## src/rtl/sram_port_master.sv

```systemverilog
// Request/response front end for a single-port OpenRAM macro: issues registered
// macro accesses, captures read data two edges later and returns it in order.
module sram_port_master #(
   parameter int DATA_WIDTH = 32,
   parameter int ADDR_WIDTH = 7,
   parameter int RSP_DEPTH  = 4
) (
   input  logic                  clk0,
   input  logic                  rstb0,
   input  logic                  req_valid,
   output logic                  req_ready,
   input  logic                  req_we,
   input  logic [ADDR_WIDTH-1:0] req_addr,
   input  logic [DATA_WIDTH-1:0] req_wdata,
   output logic                  rsp_valid,
   input  logic                  rsp_ready,
   output logic [DATA_WIDTH-1:0] rsp_rdata,
   output logic                  csb0,
   output logic                  web0,
   output logic [ADDR_WIDTH-1:0] addr0,
   output logic [DATA_WIDTH-1:0] din0,
   input  logic [DATA_WIDTH-1:0] dout0
);

   localparam int PTR_W = $clog2(RSP_DEPTH);
   localparam int CNT_W = PTR_W + 1;

   logic [DATA_WIDTH-1:0] fifo_mem [RSP_DEPTH];
   logic [PTR_W-1:0]      wr_ptr;
   logic [PTR_W-1:0]      rd_ptr;
   logic [CNT_W-1:0]      fifo_cnt;
   logic [CNT_W-1:0]      credit_cnt;
   logic [CNT_W-1:0]      credit_next;
   logic                  tag_issue;
   logic                  tag_capture;
   logic                  accept;
   logic                  push;
   logic                  pop;

   assign accept    = req_valid && req_ready;
   assign push      = tag_capture;
   assign pop       = rsp_valid && rsp_ready;
   assign rsp_valid = (fifo_cnt != '0);
   assign rsp_rdata = rsp_valid ? fifo_mem[rd_ptr] : '0;

   // Credits count reads from acceptance until their response is popped, so the
   // hand-off from the tag pipe into the FIFO leaves the count unchanged.
   always_comb begin
      credit_next = credit_cnt;
      if (accept && !req_we)
         credit_next = credit_next + CNT_W'(1);
      if (pop)
         credit_next = credit_next - CNT_W'(1);
   end

   always_ff @(posedge clk0) begin
      if (!rstb0) begin
         csb0        <= 1'b1;
         web0        <= 1'b1;
         addr0       <= '0;
         din0        <= '0;
         req_ready   <= 1'b0;
         tag_issue   <= 1'b0;
         tag_capture <= 1'b0;
         credit_cnt  <= '0;
         fifo_cnt    <= '0;
         wr_ptr      <= '0;
         rd_ptr      <= '0;
      end else begin
         csb0 <= !accept;
         web0 <= !(accept && req_we);
         if (accept) begin
            addr0 <= req_addr;
            din0  <= req_wdata;
         end
         tag_issue   <= accept && !req_we;
         tag_capture <= tag_issue;
         credit_cnt  <= credit_next;
         req_ready   <= (credit_next < CNT_W'(RSP_DEPTH));
         if (push)
            wr_ptr <= wr_ptr + PTR_W'(1);
         if (pop)
            rd_ptr <= rd_ptr + PTR_W'(1);
         if (push && !pop)
            fifo_cnt <= fifo_cnt + CNT_W'(1);
         else if (!push && pop)
            fifo_cnt <= fifo_cnt - CNT_W'(1);
      end
   end

   // Storage needs no reset; occupancy alone decides what is valid.
   always_ff @(posedge clk0) begin
      if (rstb0 && push)
         fifo_mem[wr_ptr] <= dout0;
   end

endmodule

```

## config.mk

```make
export PLATFORM = ihp-sg13g2
export DESIGN_NAME = sram_port_master
export DESIGN_NICKNAME = d
export VERILOG_FILES = /design/src/rtl/sram_port_master.sv
export SDC_FILE = /design/constraint.sdc
export NUM_CORES = 1
export LEC_CHECK = 0
export ABC_AREA = 1
export BUFFER_PORTS_ARGS = -buffer_cell sg13g2_buf_1
export CAP_MARGIN = 20
export CELL_PAD_IN_SITES_DETAIL_PLACEMENT = 1
export CELL_PAD_IN_SITES_GLOBAL_PLACEMENT = 1
export CORE_MARGIN = 18
export CORE_UTILIZATION = 36
export CTS_BUF_LIST = sg13g2_buf_16
export DETAILED_ROUTE_END_ITERATION = 16
export GPL_ROUTABILITY_DRIVEN = 1
export MAX_ROUTING_LAYER = Metal4
export PLACE_DENSITY = 0.8
export REMOVE_ABC_BUFFERS = 1
export SLEW_MARGIN = 10
export SYNTH_ARGS = -nofsm -noshare
export SYNTH_HDL_FRONTEND = slang
export SYNTH_SLANG_ARGS = --single-unit
```

## constraint.sdc

```tcl
create_clock -name clk0 -period 3.3 [get_ports clk0]
set_clock_uncertainty 0.15 [all_clocks]
set_input_delay 0.33 -clock clk0 [delete_from_list [all_inputs] [get_ports clk0]]
set_output_delay 0.33 -clock clk0 [all_outputs]
set_load 0.03 [all_outputs]
```

# ---- Word level (Yosys, flattened, before mapping)
# Memories as Yosys holds them, arrays and structs flattened. A register that Yosys moved wholly into a read port is not among the register bits.
# Index checks and enable logic that the tools add are counted.
dict set report totals {
  reg_bits 54
  ram_bits 128
  inputBits 76
  mem_count 1
}
dict set report classes {
  addsub 6
  n_lt_le_gt_ge 1
  muxes 9
  reduce_logical 14
}
# name depth width read_ports rd_clocked_by_memory_dff wr line_no
set memory_table {}
lappend memory_table {fifo_mem 4 32 1 1 1 28} ;# logic [DATA_WIDTH-1:0] fifo_mem [RSP_DEPTH];
# operator n
set ops {}
lappend ops {{two-way mux 32 bit} 1}
lappend ops {{two-way mux 3 bit} 4}
lappend ops {{logical AND 1 bit} 7}
lappend ops {{adder 3 x 1 -> 3 bit, second input constant} 2}
lappend ops {{subtractor 3 x 1 -> 3 bit, second input constant} 2}
lappend ops {{logical NOT 1 bit} 5}
lappend ops {{adder 2 x 1 -> 2 bit, second input constant} 2}
lappend ops {{two-way mux 2 bit} 2}
lappend ops {{< comparator 3 bit, second input constant} 1}
lappend ops {{nonzero test 3 bit} 1}
lappend ops {{two-way mux 1 bit} 2}
lappend ops {{nonzero test 2 bit} 1}

# ---- Depth between registers and ports, before layout
# Gate-level depths: netlist of run 1.
dict set report depth {
  depth_word 6
  ltp_mapped 10
  ltp_nobuf 9
}

# ---- Worst setup path before layout of run 1
# Ideal clock, no wire load.
dict set report synth_path {
  path_type {reg2out}
  from {register (tool-made name)}
  to {output port rsp_rdata[21]}
  arrival_ns 0.817
  t_required_ns 2.820
  path_slack_ns 2.003
  path_stages_with_launch 7
  n_path_buf 2
  cell_sequence {dfrbpq_1 -> buf_1 -> inv_1 -> buf_1 -> a21oi_1 -> o21ai_1 -> a21oi_1}
}
# item line_no
set synth_rtl {}
lappend synth_rtl {{to (decl)} 17} ;# output logic [DATA_WIDTH-1:0] rsp_rdata,

==> summary.txt, run 1 <==
STA
  • Max Clock Freq: 421 MHz
  • Final setup vio count: 0
  • Count of final hold-check violations: 0
  • Minimum clock period: roughly 2.4 ns
  • Final WS setup: approximately 0.93 ns
  • TNS Setup: 0 ns
  • Pins over their fanout limit: 1
  • Period utilization: 71.9%
  • RSZ-0062 raised after global routing: no
  • Measured slew at the worst slew-check pin: between 0.4 and 0.5 ns
  • Slew margin rel.: 81.5%
  • Pins over their slew limit: 0

Logic synthesis
  • Synthesized cell area: 15300 um2
  • Syn avg cell area: 15.8 um2
  • Ranking of synthesized cells by area: dfrbpq_1 59%, o21ai_1 12%, a21oi_1 10%
  • FF+latch count, synth: 184
  • Sequential-to-total area share from yosys stat: between 50% and 60%
  • Top FF cell, synth: dfrbpq_1
  • Distinct cells, synth: 20
  • Synth warnings: 1
  • Top-area cell type share of the netlist area: between 50% and 60%
  • Largest area contributor in the netlist: dfrbpq_1
  • Post-synthesis cell count: about 1000

Route
  • Via count: about 7200
  • ANT nets after route: 0
  • Total Wirelength: 33.3 mm
  • Violation count after the first detailed-route iteration: 317
  • Metal2 wire length: 16.8 mm
  • DR vias/cell: 5.16
  • Drt pass-1 iters: 4
  • Wire length on Metal3: 16.2 mm
  • DR WL/cell: 24.0 um
  • Drc violations: 0
  • Wire length on Metal4: 343 um

Place
  • RD Place Congestion: 0.741
  • Worst slack at placement: 1.22 ns
  • IO Port Bufs: 150
  • Detailed placement HPWL: 26.1 mm

Floorplanning
  • Die extent in x: 242 um
  • Rows: 54
  • Core area: roughly 42000 um2
  • Number of tapcells: 0
  • # IOs: about 150
  • Total Die Area: 58700 um2
  • Die Y: 242 um
  • Initial Util: between 30 and 40%

Global route
  • Initial antenna violation count: 0
  • GRT Residual Overflow: 0
  • Largest net degree at the start of global routing: 17
  • First-pass GRT wire length: 52.4 mm
  • Gr usage total: a little over a tenth
  • Vias in the first global route: 8058

Critical path
  • CP Capture Type: primary output
  • Slowest CP cell: dfrbpq_1
  • Arrival time at the worst endpoint: 1.89 ns
  • Worst-path fanout max: 8
  • Crit path launch type: flip-flop
  • WP data required: 2.82 ns
  • CP Cell Sequence: buf_1 -> buf_1 -> buf_1 -> buf_1 -> buf_1 -> a21oi_1 -> o21ai_1 -> a21oi_1 -> buf_1
  • Most used cell along the critical path: buf_1
  • Crit Path Class: reg -> out
  • CP peak stage delay: roughly 0.23 ns

Power
  • Max VDD drop: between 6 and 7 mV
  • Pleak: between 1000 and 1500 nW
  • Cell Pwr Density: 389 nW/um2

Outcome
  • Status: complete, but fails checks
  • Failing checks: max-fanout violations

Layout
  • FF/Latch Area: 9010 um2
  • Total inserted antenna cells: 0
  • Nets: ~1500
  • Area growth, synth to finish: 31.3%
  • Share of layout cells above drive strength 1: 4.11%
  • Area taken by multi-input logic gates: 4940 um2
  • Fill cell count: a little under 3000

Clock tree
  • PostCTS Resize Cnt: 0
  • Num CTS Buffers: 49
  • Root buf cell: buf_16
  • Worst skew pair latency: 0.29 ns
  • Hold buffers post-CTS: 0
  • Clk sink count: 184
  • CTS tree: built
  • Clk buf depth: 3
  • CTS clk-pin slew, worst paths: 0.02 ns
  • Buffer count from post-CTS setup fixing: 0
  • H-Tree Level Count: 5

Run
  • Max-Cap Viols: 0

Min path
  • Hold crit path type: in -> reg
## flip-flops by register name (all words and copies together) (netlist names), named ones only
signal / flops
req_ready: 1
wr_ptr: 2
credit_cnt: 3
csb0: 1
web0: 1
fifo_mem: 128
tag_issue: 1
din0: 32
fifo_cnt: 3
addr0: 7
push: 1
rd_ptr: 2
## cell usage after synthesis (all sizes together) (4+ instances only)
cell type / count
o21ai: 201
dfrbpq: 184
a21oi: 173
inv: 148
nand2: 129
buf: 66
nor2: 43
nor2b: 8
nand3: 6
nor3: 6
nand2b: 4
## worst max-delay path: cells and delay by family (launching register included)
family	cells	cell delay (ns)
DFF	1	0.23
AOI/OAI and AO/OA	3	0.24
buffers and inverters	6	1.13
## layout make-up
class / instances / area share (%)
multi-input combinational: 573 / 24.5
clock inverter: 8 / 0.217
sequential: 184 / 44.8
timing repair buffer: 241 / 8.71
inverter: 148 / 4.01
tie: 184 / 6.64
clock buffer: 49 / 11.1
## per-stage QoR
step | hold slack (ns) | util (%) | std cells | instance area (um2) | total power, mW
4_1_cts | 0.0488 | 47.8 | 1387 | 20100 | 7.88
2_1_floorplan | 0.0888 | - | 1089 | 16100 | 4.30
6_report | 0.0919 | 47.8 | 1387 | 20100 | 7.83
5_1_grt | 0.0633 | 47.8 | 1387 | 20100 | 8.15
3_5_place_dp | 0.103 | 42.4 | 1330 | 17800 | 4.85
3_3_place_gp | 0.0942 | 42.4 | 1330 | 17800 | 4.80
## cell families after synthesis
family	count (synthesis)	synth area share, %
simple gates	197	9.88
flops	184	58.8
xor+xnor	2	0.190
other cells	1	0.0474
compound gates	374	22.1
buf+inv	214	8.89
## metal layers
layer | vias up | track usage (%) | part of all wire (%)
Metal1 | 3946 | - | -
Metal2 | 3147 | 17.5 | 50
Metal3 | 61 | 13.3 | 49
Metal4 | 0 | 0.0149 | 1.0
Metal5 | - | - | 0
## worst paths after layout
path | endpoint | from | slack [ns] | cells past startpoint
max | rsp_rdata[0] | flip-flop | 0.93 | 9
max reg2reg | fifo_mem[3][7]$_DFFE_PP_ | push$_SDFF_PN0_ | 1.58 | 7
min | web0$_SDFF_PN1_ | req_we | 0.09 | 2
min reg2reg | push$_SDFF_PN0_ | tag_issue$_SDFF_PN0_ | 0.11 | 2
## power breakdown
part	internal, mW	switching (mW)
combinational	0.386	0.999
sequential	3.32	0.118
clock	2.16	0.848
total	5.86	1.96
## cell usage in the layout (no fill, tap or decap), drive strengths merged, types with 4 or more instances in the layout
master and count:
dfrbpq 184, nor3 6, a21oi 173, o21ai 201, tiehi 184, inv 156, nor2b 8, nor2 43
nand3 6, nand2 129, nand2b 4, buf 290
No activity file was read; power rests on OpenSTA's default activity.
==> run 2: changes to the inputs <==
--- a/config.mk
+++ b/config.mk
@@ -5,7 +5,7 @@
 export SDC_FILE = /design/constraint.sdc
 export NUM_CORES = 1
 export LEC_CHECK = 0
-export ABC_AREA = 1
+export ABC_AREA = 0
 export BUFFER_PORTS_ARGS = -buffer_cell sg13g2_buf_1
 export CAP_MARGIN = 20
 export CELL_PAD_IN_SITES_DETAIL_PLACEMENT = 1
@@ -16,7 +16,7 @@
 export DETAILED_ROUTE_END_ITERATION = 16
 export GPL_ROUTABILITY_DRIVEN = 1
 export MAX_ROUTING_LAYER = Metal4
-export PLACE_DENSITY = 0.8
+export PLACE_DENSITY = 0.77
 export REMOVE_ABC_BUFFERS = 1
 export SLEW_MARGIN = 10
 export SYNTH_ARGS = -nofsm -noshare
==> constraint.sdc (replaced) <==
create_clock -name clk0 -period 2.2 [get_ports clk0]
set_clock_uncertainty 0.15 [all_clocks]
set_input_delay 0.22 -clock clk0 [delete_from_list [all_inputs] [get_ports clk0]]
set_output_delay 0.22 -clock clk0 [all_outputs]
set_load 0.03 [all_outputs]
==> run 2 against run 1 <==
  * The flow still finishes with violations (max-fanout violations)
  * Sequential share of layout area fell by 1.4 points
  * Utilization rose by 3.1 points
  * Power rose by 27%
  * Via count fell by 20%
  * Synthesized area fell by 2.5%
  * Clock power rose by 50%
  * Combinational power fell by 57%
  * Highest routed layer unchanged
==> summary.txt, run 2 <==
Outcome
  • Status: complete, but fails checks
  • Failing checks: max-fanout violations

Min path
  • Worst Hold End: fifo_mem[1][5]$_DFFE_PP_
  • Hold path start: dout0[5]
  • Hold crit path type: in -> reg
  • Hold depth: 2

Route
  • Total Wirelength: ~33 mm
  • DR vias/cell: 5.30
  • Drc violations: 0
  • Drt pass-1 iters: 4
  • ANT nets after route: 0
  • Violation count after the first detailed-route iteration: 181
  • DR WL/cell: 30.4 um
  • Via count: 5700

Clock tree
  • PostCTS Resize Cnt: 0
  • Buffer count from post-CTS setup fixing: 0
  • H-Tree Level Count: 5
  • Hold buffers post-CTS: 44
  • Clk sink count: about 180
  • Worst skew pair latency: around 0.3 ns
  • Root buf cell: buf_16
  • CTS clk-pin slew, worst paths: 0.02 ns
  • Clk buf depth: 3
  • Num CTS Buffers: 49
  • CTS tree: built

Critical path
  • Arrival time at the worst endpoint: 1.53 ns
  • Crit Reg-Reg Startpoint: wr_ptr[1]$_SDFFE_PN0P_
  • Crit Path Class: reg -> out
  • Crit path launch type: flip-flop
  • Worst reg2reg path depth: 4
  • Worst-path fanout max: 8
  • CP Capture Type: primary output
  • WP data required: around 1.8 ns
  • FF-to-FF End: fifo_mem[2][24]$_DFFE_PP_
  • R2r setup slk: 0.79 ns

Power
  • Final Power: approximately 9.9 mW
  • Cell Pwr Density: 479 nW/um2
  • Max VDD drop: 7.63 mV
  • Pleak: 1300 nW

Logic synthesis
  • Commonest cells post-synth: 184 x dfrbpq_1, 129 x mux2_1, 83 x nand2_1
  • Synthesized cell area: approximately 15000 um2
  • Top-count cell post-synth: dfrbpq_1
  • Xor/xnor cell area share of the yosys netlist: 1.07%
  • Synth warnings: 1
  • Compound-gate portion of the synthesized area: 2.71%
  • Mux contribution to synthesized area: between 20% and 30%
  • Simple-gate portion of the synthesized area: 8.38%
  • FF+latch count, synth: 184
  • Largest area contributor in the netlist: dfrbpq_1
  • Top FF cell, synth: dfrbpq_1
  • Syn avg cell area: between 20 and 25 um2
  • Distinct cells, synth: 29
  • Top-area cell type share of the netlist area: 60.4%
  • Ranking of synthesized cells by area: dfrbpq_1 60%, mux2_1 16%, mux4_1 8.2%
  • Largest family of logic cells by synthesized area: multiplexers
  • Post-synthesis cell count: 601
  • Sequential-to-total area share from yosys stat: 60.4%

STA
  • RSZ-0062 raised after global routing: no
  • Pins over their fanout limit: 1
  • Count of final hold-check violations: 0
  • Minimum clock period: 1.90 ns
  • Pins over their slew limit: 0
  • Final setup vio count: 0
  • Final WS setup: about 0.30 ns
  • TNS Setup: 0 ns
  • Slew margin rel.: about 86%
  • Period utilization: 86.3%
  • Measured slew at the worst slew-check pin: 0.358 ns
  • Max Clock Freq: about 530 MHz

Layout
  • Fill cell count: 2510
  • Reg with most FFs: fifo_mem
  • Commonest non-fill, non-tap cells in the layout: 198 x buf_1, 184 x dfrbpq_1, 184 x tiehi, 129 x mux2_1, 83 x nand2_1
  • Final instance area: 20700 um2
  • Largest register FFs: 128
  • Commonest non-fill, non-tap cell in the layout: buf_1
  • Nets: ~1100
  • Top Registers: fifo_mem x128, din0 x32, addr0 x7
  • Share of layout cells above drive strength 1: 5.86%
  • Total inserted antenna cells: 0
  • Area growth, synth to finish: 38.9%

Floorplanning
  • Total Die Area: 57400 um2
  • Die Y: 240 um
  • # IOs: 151
  • Number of tapcells: 0
  • Core area: 40700 um2
  • Initial Util: 36.7%
  • Rows: between 50 and 60
  • Die extent in x: 240 um

Place
  • IO Port Bufs: 150
  • DP Area: 17300 um2
  • Detailed placement HPWL: roughly 22 mm
  • RD Place Congestion: 0.728
  • Worst slack at placement: 0.589 ns

Global route
  • Largest net degree at the start of global routing: 17
  • Initial antenna violation count: 0
  • Gr usage total: roughly a tenth
  • Vias in the first global route: ~6500
  • GRT Residual Overflow: 0
  • First-pass GRT wire length: 49.7 mm

Run
  • Max-Cap Viols: 0
## run 2: cell count changes after synthesis, sizes merged, moves of 28 or more
cell   previous run  this run
a21oi           173        43
and2              0        35
inv             148         4
mux2              0       129
mux4              0        32
nand2           129        84
nor2             43        15
o21ai           201         0
## run 2: cell type report
cell class | instances | area (um2) | share of cell area [%]
multi-input combinational | 368 | 5380 | 25.9
sequential | 184 | 9010 | 43.5
tie | 184 | 1340 | 6.44
clock buffer | 49 | 2220 | 10.7
inverter | 4 | 21.8 | 0.105
clock inverter | 8 | 43.5 | 0.210
timing repair buffer | 279 | 2720 | 13.1
## run 2: logic make-up (layout without fill, tap and decap cells)
group | after synthesis | count (layout)
xor+xnor | 11 | 11
other cells | 1 | 184
compound gates | 44 | 44
buf+inv | 48 | 340
simple gates | 152 | 152
flops | 184 | 184
mux | 161 | 161
## run 2: routing by layer
layer	GRT usage, %	wire [um]
Metal4	0	228
Metal3	12.3	14800
Metal5	-	0
Metal2	18.6	17700
## run 2: per-stage QoR
stage	utilization [%]	cells	hold slack, ns
2_1_floorplan	-	740	0.0986
3_3_place_gp	42.5	947	0.101
3_5_place_dp	42.5	947	0.105
4_1_cts	49.9	1048	0.000783
5_1_grt	51.0	1076	0.00137
6_report	51.0	1076	0.0358
## run 2: worst max path at each step
stage                                endpoint  cells after the start  slack (ns)                     start
floorplan                        rsp_rdata[0]                      2        0.22                 flip-flop
global placement                rsp_rdata[16]                      4        0.62                 flip-flop
detailed placement  fifo_mem[2][24]$_DFFE_PP_                      5        0.59                     rstb0
CTS                             rsp_rdata[20]                      5        0.27                 flip-flop
global route                     rsp_rdata[2]                      6        0.07  fifo_cnt[1]$_SDFFE_PN0P_
finish                          rsp_rdata[20]                      5        0.30                 flip-flop
## run 2: critical path, stage by stage (launching register included)
cell and delay, ns:
dfrbpq_1 0.40, buf_8 0.20, buf_1 0.14, mux4_1 0.27, and2_1 0.09, buf_1 0.13
## run 2: report_power, final
group / switching [mW] / internal [mW]
registers: 0.0668 / 4.76
logic: 0.277 / 0.318
clock network: 1.26 / 3.24
==> run 3: changes to the inputs <==
==> constraint.sdc (replaced) <==
create_clock -name clk0 -period 2.3 [get_ports clk0]
set_clock_uncertainty 0.15 [all_clocks]
set_input_delay 0.23 -clock clk0 [delete_from_list [all_inputs] [get_ports clk0]]
set_output_delay 0.23 -clock clk0 [all_outputs]
set_load 0.03 [all_outputs]
==> run 3 against run 2 <==
  * The flow still finishes with violations (max-fanout violations)
  * Sequential cell count is the same
  * Via count is 1.3% lower
  * Die area did not move
  * Highest routed layer unchanged
==> summary.txt, run 3 (synthesis results as in run 2) <==
Layout
  • Area growth, synth to finish: 36.9%
  • Reg with most FFs: fifo_mem
  • Nets: roughly 1100
  • Total inserted antenna cells: 0
  • Share of layout cells above drive strength 1: 5.38%
  • FF/Latch Area: 9010 um2
  • Top Registers: fifo_mem x128, din0 x32, addr0 x7
  • Commonest non-fill, non-tap cell in the layout: buf_1
  • Fill cell count: 2494
  • Largest register FFs: 128
  • Fin cells: 1060
  • Commonest non-fill, non-tap cells in the layout: 204 x buf_1, 184 x dfrbpq_1, 184 x tiehi, 129 x mux2_1, 83 x nand2_1
  • Area taken by multi-input logic gates: 5380 um2

Outcome
  • Status: complete, but fails checks
  • Failing checks: max-fanout violations

Route
  • ANT nets after route: 0
  • DR WL/cell: 29.8 um
  • Wire length on Metal4: about 480 um
  • Drc violations: 0
  • DR vias/cell: around 5.3
  • Metal2 wire length: 16.9 mm
  • Wire length on Metal3: 14.2 mm
  • Violation count after the first detailed-route iteration: 180
  • Total Wirelength: approximately 32 mm
  • Drt pass-1 iters: 4
  • Via count: around 5600

Critical path
  • CP Cell Sequence: buf_1 -> mux4_1 -> and2_1 -> buf_1
  • Crit path launch type: flip-flop
  • Slowest CP cell: buf_1
  • CP Buf/Inv Count: 2
  • WP data required: 1.92 ns
  • Arrival time at the worst endpoint: around 1.5 ns
  • Crit Path Class: reg -> out
  • CP Capture Type: primary output
  • Worst-path fanout max: 8
  • Crit path max-delay family: buffers and inverters
  • Most used cell along the critical path: buf_1
  • Crit Reg-Reg Startpoint: push$_SDFF_PN0_
  • CP peak stage delay: approximately 0.37 ns

Global route
  • Metal4 Track Usage GR: 0.0762%
  • Largest net degree at the start of global routing: 17
  • Vias in the first global route: 6526
  • Initial antenna violation count: 0
  • GRT busiest layer: Metal2
  • Gr usage total: roughly a tenth
  • First-pass GRT wire length: 48.6 mm
  • Metal3 global-route usage: 11.9%
  • GRT Residual Overflow: 0
  • Metal2 Usage GRT: 18.4%

STA
  • Minimum clock period: 1.88 ns
  • Max Clock Freq: between 500 and 600 MHz
  • Pins over their fanout limit: 1
  • RSZ-0062 raised after global routing: no
  • Final setup vio count: 0
  • Period utilization: roughly four fifths
  • TNS Setup: 0 ns
  • Final WS setup: 0.419 ns
  • Slew margin rel.: 84.7%
  • Count of final hold-check violations: 0
  • Pins over their slew limit: 0
  • Hold Slack: 0.0319 ns
  • Measured slew at the worst slew-check pin: 0.384 ns

Min path
  • Hold crit path type: in -> reg
  • Hold path start: dout0[30]

Floorplanning
  • # IOs: around 150
  • Initial Util: 36.7%
  • Total Die Area: 57400 um2
  • Die Y: 240 um
  • Rows: 53
  • Die extent in x: 240 um
  • Core area: 40700 um2
  • Number of tapcells: 0

Place
  • Worst slack at placement: roughly 0.6 ns
  • IO Port Bufs: 150
  • RD Place Congestion: 0.725
  • Placed insts: 947
  • Detailed placement HPWL: 22.2 mm

Clock tree
  • Num CTS Buffers: 49
  • H-Tree Level Count: 5
  • Worst skew pair latency: 0.28 ns
  • Clk sink count: 184
  • CTS clk-pin slew, worst paths: 0.02 ns
  • Buffer count from post-CTS setup fixing: 0
  • Root buf cell: buf_16
  • Clk buf depth: 3
  • CTS tree: built

Power
  • Final Power: 9.48 mW
  • Max VDD drop: roughly 6.4 mV
  • Pleak: roughly 1300 nW
  • Cell Pwr Density: 464 nW/um2

Run
  • Max-Cap Viols: 0
-- run 3: per-stage QoR --
stage	cell area [um2]	util [%]
after global routing	20400	50.2
after CTS	20200	49.6
after detailed placement	17300	42.4
after floorplan	15700	-
final	20400	50.2
after global placement	17300	42.4
-- run 3: layout make-up --
class	count	share of cell area (%)
timing repair buffer	263	11.9
tie	184	6.53
multi-input combinational	368	26.3
clock inverter	8	0.213
sequential	184	44.1
inverter	4	0.107
clock buffer	49	10.9
-- run 3: worst paths after layout --
kind | endpoint | slack (ns) | depth (start not counted)
max reg2reg | fifo_mem[0][8]$_DFFE_PP_ | 0.79 | 5
min reg2reg | push$_SDFF_PN0_ | 0.11 | 1
max | rsp_rdata[12] | 0.42 | 4
min | fifo_mem[3][30]$_DFFE_PP_ | 0.03 | 2
-- run 3: where the power goes --
| group | total, mW | internal, mW | switching [mW] |
|---|---|---|---|
| clock network | 4.31 | 3.10 | 1.21 |
| registers | 4.62 | 4.56 | 0.0624 |
| logic | 0.549 | 0.289 | 0.260 |
| total | 9.48 | 7.94 | 1.53 |
-- run 3: layer usage --
layer | share of wire [%] | vias up
Metal1 | - | 3015
Metal2 | 54 | 2558
Metal3 | 45 | 51
Metal4 | 1.5 | 0
Metal5 | 0 | -
-- run 3: repair_timing --
action | CTS | global route
hold buffers | 41 | 15
resized for setup | 0 | 0
endpoints found under the hold margin | 43 | 43
